--- src/rtl/keypad_pkg.sv ---
// rtl/keypad_pkg.sv - shared types and constants for the keypad scanner
package keypad_pkg;

    localparam int KEY_W = 4;
    localparam logic [3:0] ROWS_IDLE = 4'hF;
    localparam logic [3:0] COL_RESET = 4'b1110;

    typedef enum logic [2:0] {
        SCAN,
        DEB,
        EMIT,
        HOLD,
        REL
    } state_t;

    // Lowest-index active-low row; callers only use it when some row is low.
    function automatic logic [1:0] lowest_low(input logic [3:0] rows);
        logic [1:0] r;
        r = 2'd3;
        for (int i = 3; i >= 0; i--) begin
            if (!rows[i]) r = 2'(i);
        end
        return r;
    endfunction

endpackage

--- src/rtl/keypad_row_sync.sv ---
// rtl/keypad_row_sync.sv - 2-flop synchronizer for the asynchronous row lines
module keypad_row_sync
    import keypad_pkg::*;
(
    input  logic       CLK,
    input  logic       RESET,
    input  logic [3:0] d,
    output logic [3:0] q
);

    logic [3:0] meta;

    always_ff @(posedge CLK) begin
        if (RESET) begin
            meta <= ROWS_IDLE;
            q    <= ROWS_IDLE;
        end else begin
            meta <= d;
            q    <= meta;
        end
    end

endmodule

--- src/rtl/keypad_scanner.sv ---
// rtl/keypad_scanner.sv - 4x4 keypad scanner with debounce; KEYPAD_REPEAT_EN adds auto-repeat
module keypad_scanner
    import keypad_pkg::*;
#(
    parameter int SCAN_TICKS     = 50000,
    parameter int DEBOUNCE_TICKS = 1000000,
    parameter int REPEAT_TICKS   = 25000000
) (
    input  logic             CLK,
    input  logic             RESET,
    input  logic [3:0]       ROWS,
    output logic [3:0]       COLS,
    output logic [KEY_W-1:0] KEY,
    output logic             KEYVALID
);

    localparam logic [19:0] SCAN_LAST = 20'(SCAN_TICKS - 1);
    // DEB and REL run DEBOUNCE_TICKS+1 edges so the pulse lands DEBOUNCE_TICKS+1 after entry.
    localparam logic [19:0] DEB_LAST  = 20'(DEBOUNCE_TICKS);

    if (DEBOUNCE_TICKS >= (1 << 20) || SCAN_TICKS < 1 || REPEAT_TICKS < 2) begin : g_bad_params
        $error("keypad_scanner: parameter out of range");
    end

    state_t      state;
    logic [1:0]  col;
    logic [1:0]  row;
    logic [19:0] cnt;
    logic [3:0]  rs;

`ifdef KEYPAD_REPEAT_EN
    localparam int RPT_W = $clog2(REPEAT_TICKS);
    // HOLD is entered one edge after EMIT, hence the -2 to repeat every REPEAT_TICKS.
    localparam logic [RPT_W-1:0] RPT_LAST = RPT_W'(REPEAT_TICKS - 2);
    logic [RPT_W-1:0] rcnt;
`endif

    keypad_row_sync u_sync (
        .CLK   (CLK),
        .RESET (RESET),
        .d     (ROWS),
        .q     (rs)
    );

    always_ff @(posedge CLK) begin
        if (RESET) begin
            state    <= SCAN;
            col      <= 2'd0;
            row      <= 2'd0;
            cnt      <= '0;
            COLS     <= COL_RESET;
            KEY      <= '0;
            KEYVALID <= 1'b0;
`ifdef KEYPAD_REPEAT_EN
            rcnt     <= '0;
`endif
        end else begin
            KEYVALID <= 1'b0;
            case (state)
                SCAN: begin
                    if (cnt == SCAN_LAST) begin
                        cnt <= '0;
                        if (rs == ROWS_IDLE) begin
                            col  <= col + 2'd1;
                            COLS <= {COLS[2:0], COLS[3]};
                        end else begin
                            row   <= lowest_low(rs);
                            state <= DEB;
                        end
                    end else begin
                        cnt <= cnt + 20'd1;
                    end
                end
                DEB: begin
                    if (rs[row]) begin
                        cnt   <= '0;
                        state <= SCAN;
                    end else if (cnt == DEB_LAST) begin
                        cnt      <= '0;
                        KEY      <= {row, col};
                        KEYVALID <= 1'b1;
                        state    <= EMIT;
                    end else begin
                        cnt <= cnt + 20'd1;
                    end
                end
                EMIT: begin
                    state <= HOLD;
`ifdef KEYPAD_REPEAT_EN
                    rcnt  <= '0;
`endif
                end
                HOLD: begin
                    if (rs[row]) begin
                        cnt   <= '0;
                        state <= REL;
                    end
`ifdef KEYPAD_REPEAT_EN
                    else if (rcnt == RPT_LAST) begin
                        rcnt     <= '0;
                        KEYVALID <= 1'b1;
                        state    <= EMIT;
                    end else begin
                        rcnt <= rcnt + 1'b1;
                    end
`endif
                end
                REL: begin
                    if (!rs[row]) begin
                        state <= HOLD;
`ifdef KEYPAD_REPEAT_EN
                        rcnt  <= '0;
`endif
                    end else if (cnt == DEB_LAST) begin
                        cnt   <= '0;
                        col   <= col + 2'd1;
                        COLS  <= {COLS[2:0], COLS[3]};
                        state <= SCAN;
                    end else begin
                        cnt <= cnt + 20'd1;
                    end
                end
                default: state <= SCAN;
            endcase
        end
    end

endmodule

--- config.mk ---
export PLATFORM = ihp-sg13g2
export DESIGN_NAME = keypad_scanner
export DESIGN_NICKNAME = d
export VERILOG_FILES = /design/src/rtl/keypad_pkg.sv /design/src/rtl/keypad_row_sync.sv /design/src/rtl/keypad_scanner.sv
export SDC_FILE = /design/constraint.sdc
export NUM_CORES = 1
export LEC_CHECK = 0
export ABC_AREA = 1
export CAP_MARGIN = 0
export CORE_UTILIZATION = 35
export CTS_CLUSTER_DIAMETER = 60
export DETAILED_ROUTE_END_ITERATION = 7
export DONT_BUFFER_PORTS = 1
export PLACE_DENSITY_LB_ADDON = 0.12
export SKIP_LAST_GASP = 1
export SLEW_MARGIN = 10
export SYNTH_ARGS = -nofsm -noshare
export SYNTH_HDL_FRONTEND = slang
export SYNTH_SLANG_ARGS = --single-unit
--- constraint.sdc ---
create_clock -name CLK -period 1.3 [get_ports CLK]
set_clock_uncertainty 0.15 [all_clocks]
set_input_delay 0.13 -clock CLK [delete_from_list [all_inputs] [get_ports CLK]]
set_output_delay 0.13 -clock CLK [all_outputs]
set_load 0.01 [all_outputs]
# Word-level counts from Yosys, hierarchy flattened
# Index checks and enable logic that the tools add are counted.
[word_totals]
register_bits = 44
in_bits = 6
out_inout_bits = 9
elab_cells = 69
[op_classes]
addsub = 2
order_cmp = 1
n_eq_ne = 15
muxes = 30
bitwise = 3
reduce_logical = 9
[op_table]
columns = ["operator", "count"]
rows = [
  ["$mux W20", 5],
  ["$pmux W20 S4", 1],
  ["$mux W3", 7],
  ["$add A20 B1 Y20 const B", 1],
  ["$eq A20 B16 Y1 const B", 1],
  ["$eq A20 B20 Y1 const B", 1],
  ["$mux W4", 4],
  ["$pmux W3 S5", 1],
  ["$mux W2", 6],
  ["$ne A2 B2 Y1 const B", 6],
  ["$reduce_and A5 Y1", 2],
  ["$reduce_and A3 Y1", 3],
  ["$pmux W4 S2", 1],
  ["$eq A3 B2 Y1 const B", 2],
  ["$ne A3 B3 Y1 const B", 2],
  ["$eq A4 B4 Y1 const B", 1],
  ["$pmux W2 S2", 1],
  ["$reduce_bool A4 Y1", 1],
  ["$eq A3 B1 Y1 const B", 1],
  ["$eq A3 B3 Y1 const B", 1],
  ["$logic_not A3 Y1", 1],
  ["$lt A2 B3 Y1 const B", 1],
  ["$mux W1", 3],
  ["$not A1 Y1", 3],
  ["other kinds (4)", 4],
]

# Logic depth before layout (Yosys ltp)
[depth]
depth_word = 4
depth_mapped = 14
depth_no_buf = 14

# By module
# Synthesis repeated with hierarchy kept, for this count alone.
[unflattened]
cells_unflattened = 302
hier_area_um2 = 4247.5
[modules_own_cells]
columns = ["module", "instances", "cells_each", "area_each_um2", "seq_area_each_um2"]
rows = [
  ["keypad_scanner", 1, 276, 3724.9, 1763.6],
  ["keypad_row_sync", 1, 26, 522.5, 391.9],
]

# Worst setup path before layout
# OpenSTA, ideal clock, no wires.
[synth_path]
kind = "reg2reg"
startpoint = "register row[0]"
endpoint = "register cnt[19]"
setup_time_ps = 118
t_arrival_ps = 1052
required_time_ps = 1032
slack_ps = -20
path_stages_with_launch = 14
path_buffers = 0
synth_period_minus_slack_ps = 1320
path_cell_list = "dfrbpq_1 > inv_1 > nand2_1 > nand2_1 > nand2_1 > nand2_2 > nor2_2 > nand2_2 > nand2_1 > nand2_1 > nand2_1 > nand2_1 > o21ai_1 > and3_1"
[synth_between]
elab_chain_len = 4
word_cells_on_any_way = 7
classes_between = "2 x eq/ne; 4 x mux; 1 x reduce/logical"
[synth_rtl]
columns = ["item", "line", "source"]
rows = [
  ["from (decl)", "keypad_scanner.sv:27", "logic [1:0] row;"],
  ["from (signal assigned)", "keypad_scanner.sv:67", "row <= lowest_low(rs);"],
  ["$bmux W1 S2 *", "keypad_scanner.sv:75, keypad_scanner.sv:94, keypad_scanner.sv:109", ""],
  ["$mux W1 (not written as such) *", "keypad_scanner.sv:75, keypad_scanner.sv:94, keypad_scanner.sv:109", ""],
  ["$mux W20 or $ne A2 B2 Y1 (tied branches)", "-", ""],
  ["$pmux W20 S4 or $reduce_and A3 Y1 (tied branches)", "-", ""],
  ["to (signal assigned)", "keypad_scanner.sv:71", "cnt <= cnt + 20'd1;"],
  ["to (signal assigned)", "keypad_scanner.sv:84", "cnt <= cnt + 20'd1;"],
  ["to (signal assigned)", "keypad_scanner.sv:120", "cnt <= cnt + 20'd1;"],
  ["to (decl)", "keypad_scanner.sv:28", "logic [19:0] cnt;"],
]
# Mark *: on every way between the ends. The rest lies on a longest branch, timed or not. The select of a mux whose other input is x is not followed.
# A chain may end at the register's enable or synchronous reset.

# Final worst setup path
[layout_path]
startpoint = "register state[0]"
endpoint = "register cnt[13]"
[layout_between]
elab_chain_len = 3
word_cells_on_any_way = 9
classes_between = "5 x eq/ne; 1 x mux; 3 x reduce/logical"
[layout_rtl]
columns = ["item", "line", "source"]
rows = [
  ["from (decl)", "keypad_scanner.sv:25", "state_t state;"],
  ["from (signal assigned)", "keypad_scanner.sv:47", "state <= SCAN;"],
  ["from (signal assigned)", "keypad_scanner.sv:68", "state <= DEB;"],
  ["from (signal assigned)", "keypad_scanner.sv:77", "state <= SCAN;"],
  ["$eq A3 B2 Y1 (tied with other cells)", "keypad_scanner.sv:59", "case (state)"],
  ["$reduce_bool A4 Y1 (no line) or $ne A2 B2 Y1 (tied branches)", "-", ""],
  ["$reduce_and A3 Y1 (no line)", "-", ""],
]
# Several ways; a longest one is shown, not always the timed one.

==> flow_metrics.tcl <==
set metrics [dict create \
    gp_congestion 0.465 \
    hold_class "primary input to register" \
    required_ns 1.27 \
    die_x_um 145 \
    drc_errors 0 \
    min_from "RESET" \
    die_height_um 145 \
    critical_path_arrival_ns 1.43 \
    clock_path_buffers 2 \
    crit_path_top_delay_cell "dfrbpq_1" \
    ff_latch_area_mm2 0.00218 \
    ant_nets 0 \
    drt_pre_antenna_iters 4 \
    hold_slack_ns -0.205 \
    p_total_mw 3.43 \
    p_per_area_mw_per_mm2 552 \
    netlist_instances 288 \
    ys_seq_area_share_pct 51.3 \
    stdcell_count 484 \
    holdBufCountCts 7 \
    nets 488 \
    drive_gt1_share_pct 28.3 \
    path_clk_slew_ns 0.05 \
    io_buffers 0 \
    synth_top_area_share_pct 51.3 \
    rows 28 \
    cts_tree "built" \
    wl_mm 8.45 \
    setup_viol 34 \
    metal4WireLength_um 141 \
    gr-total-overflow 0 \
    drv_fanout 0 \
    numClockSinks 44 \
    final.setup.worst_slack_ns -0.155 \
    syn_area_per_cell_um2 14.6 \
    n_antenna_cell 0 \
    setup_tns_ns -2.48 \
    path_cells "o21ai_1, nand4_1, nor3_2, buf_8, nand2_2, nor2_2, nand3_1, nor2b_1" \
    vias_per_cell 4.93 \
    violations "hold timing, setup timing" \
    hold_end "cnt[18]$_SDFFE_PP0P_" \
    utilization_pct 54.0 \
    rr_startpoint "state[0]$_SDFFE_PP0P_" \
    worst_slew_pin_slew_ns 0.216 \
    drtIter0Drc 122 \
    reg2reg_slack_ns -0.15 \
    grt_usage_pct 5.61 \
    start_util_pct 36.5 \
    hpwl_mm 6.07 \
    grt_max_degree 17 \
    grt_pass1_vias 2353 \
    root_buffer "buf_4" \
    synth_top_area_cell "dfrbpq_1" \
    num_io_pins 15 \
    metal3_length_mm 3.59 \
    vdd_drop_max_uv 33700 \
    dp_worst_setup_slack_ns -0.149 \
    antenna_found_initial 0 \
    critPathKind "register to register" \
    grt_pass1_wl_mm 13.5 \
    fill_cells 698 \
    ys_seq_elements 44 \
    period_needed_ns 1.45 \
    synthTopCellsByArea "dfrbpq_1 (51%), nand2_1 (8.3%), inv_1 (5.0%)" \
    yosys_warnings 1 \
    cp-start-kind "register" \
    crit_fanout 5 \
    drt-metal2-wl_mm 4.72 \
    vias 2385 \
    grt_setup_unrepaired "true" \
    r2r-end "cnt[13]$_SDFFE_PP0P_" \
    worstRegToRegCells 8 \
    wl_per_cell_um 17.5 \
    cp_top_family "simple AND/OR/NAND/NOR gates" \
    fin_crit_sh_pct 112 \
    critPathMaxStageDelay_ns 0.22 \
    syn_to_final_growth_pct 48.0 \
    min_path_cells 1 \
    maxCapViolCount 0 \
    max_freq_ghz 0.687 \
    crit_path_end_kind "register" \
    status "complete, but fails checks" \
    worstPathBufferInverterCount 1 \
    hold_viol_final 25 \
    finalMaxSlewViolations 0 \
    cts_buffers 9 \
    top_layer "Metal5" \
    place_area_mm2 0.00518 \
    htree_num_levels 3 \
    placed_cells 422 \
    clk_latency_ns 0.24 \
    taps 0 \
    yosysUniqueCellTypes 26 \
    multiInputGateArea_mm2 0.00201 \
    synthesis.area_mm2 0.00420 \
    die_area_mm2 0.0209 \
    fin_area_mm2 0.00622 \
    core_area_mm2 0.0115 \
    relSlewSlack_pct 91.4 \
    p_leak_nw 357 \
]
[cell type report]
| cell class | instances | area share [%] |
|---|---|---|
| tie cells | 44 | 5.13 |
| repair buffers | 144 | 19.9 |
| clock inverters | 4 | 0.350 |
| flip-flops and latches | 44 | 35.1 |
| multi-input cells | 194 | 32.3 |
| clock buffers | 9 | 2.10 |
| inverters | 45 | 5.10 |
[how the worst max path moves through the flow]
| stage | cells past startpoint | slack [ns] | from | endpoint |
|---|---|---|---|---|
| after floorplan | 8 | -0.01 | cnt[0]$_SDFFE_PP0P_ | cnt[13]$_SDFFE_PP0P_ |
| after CTS | 12 | -0.10 | row[0]$_SDFFE_PP0P_ | cnt[12]$_SDFFE_PP0P_ |
| after global placement | 8 | -0.15 | cnt[1]$_SDFFE_PP0P_ | cnt[13]$_SDFFE_PP0P_ |
| after global routing | 8 | -0.23 | state[0]$_SDFFE_PP0P_ | cnt[12]$_SDFFE_PP0P_ |
| after detailed placement | 8 | -0.15 | cnt[1]$_SDFFE_PP0P_ | cnt[13]$_SDFFE_PP0P_ |
| final | 8 | -0.15 | state[0]$_SDFFE_PP0P_ | cnt[13]$_SDFFE_PP0P_ |
[what timing repair did]
item,4_1_cts,5_1_grt
setup buffers,23,44
hold endpoints to repair,30,24
pin swaps,19,30
gates resized for setup,54,58
setup endpoints to repair,36,36
[power breakdown]
group / internal (mW) / switching (mW)
combinational: 0.358 / 0.468
sequential: 1.96 / 0.0700
clock: 0.264 / 0.311
total: 2.59 / 0.848
[cells in the mapped netlist]
library cell,instances
o21ai_1,18
buf_4,2
nor3_2,3
a21oi_2,1
nor2b_1,3
nand3b_1,1
nand2_1,48
and3_1,3
and2_1,3
inv_1,39
buf_1,2
a21oi_1,22
dfrbpq_1,44
nand3_1,13
nor2_2,1
inv_2,6
nor3_1,14
nand2b_1,14
nand2_2,6
a221oi_1,3
a21o_1,3
nor2_1,23
tiehi,1
nor4_1,5
nand4_1,9
nor2b_2,1
[routing by layer]
| metal | track usage (%) | vias up |
|---|---|---|
| Metal3 | 8.85 | 40 |
| Metal5 | 0 | - |
| Metal4 | 0 | 2 |
| Metal1 | - | 1328 |
| Metal2 | 14.2 | 1015 |
[kinds of logic (layout without fill, tap and decap cells)]
family                 after synthesis  count (layout)  synth area share, %
and+or+nand+nor                    147             147                 30.5
DFF                                 44              44                 51.3
other                                1              44                0.173
buffers and inverters               49             202                 7.12
AOI/OAI and AO/OA                   47              47                 10.9
[worst register-to-register path, delay by kind of cell (launching register included)]
family	cells	stage delay, ns
compound gates	1	0.22
buf+inv	1	0.11
flops	1	0.22
simple gates	6	0.65
[registers in the layout, summed over array words and instances (netlist names)]
register     count
state            3
KEY              4
cnt             20
KEYVALID         1
COLS             4
u_sync.q         4
col              2
row              2
u_sync.meta      4
[layout by cell type (no fill, tap or decap), types with 13 or more instances in the layout]
cell type / n
buf_2: 16
nand2_2: 30
inv_2: 15
o21ai_1: 18
a21oi_1: 16
nand2_1: 24
nand3_1: 13
dfrbpq_1: 28
nor2_1: 13
tiehi: 44
buf_1: 113
dfrbpq_2: 16
inv_1: 27
nand2b_1: 13
(Power assumes the default switching activity.)
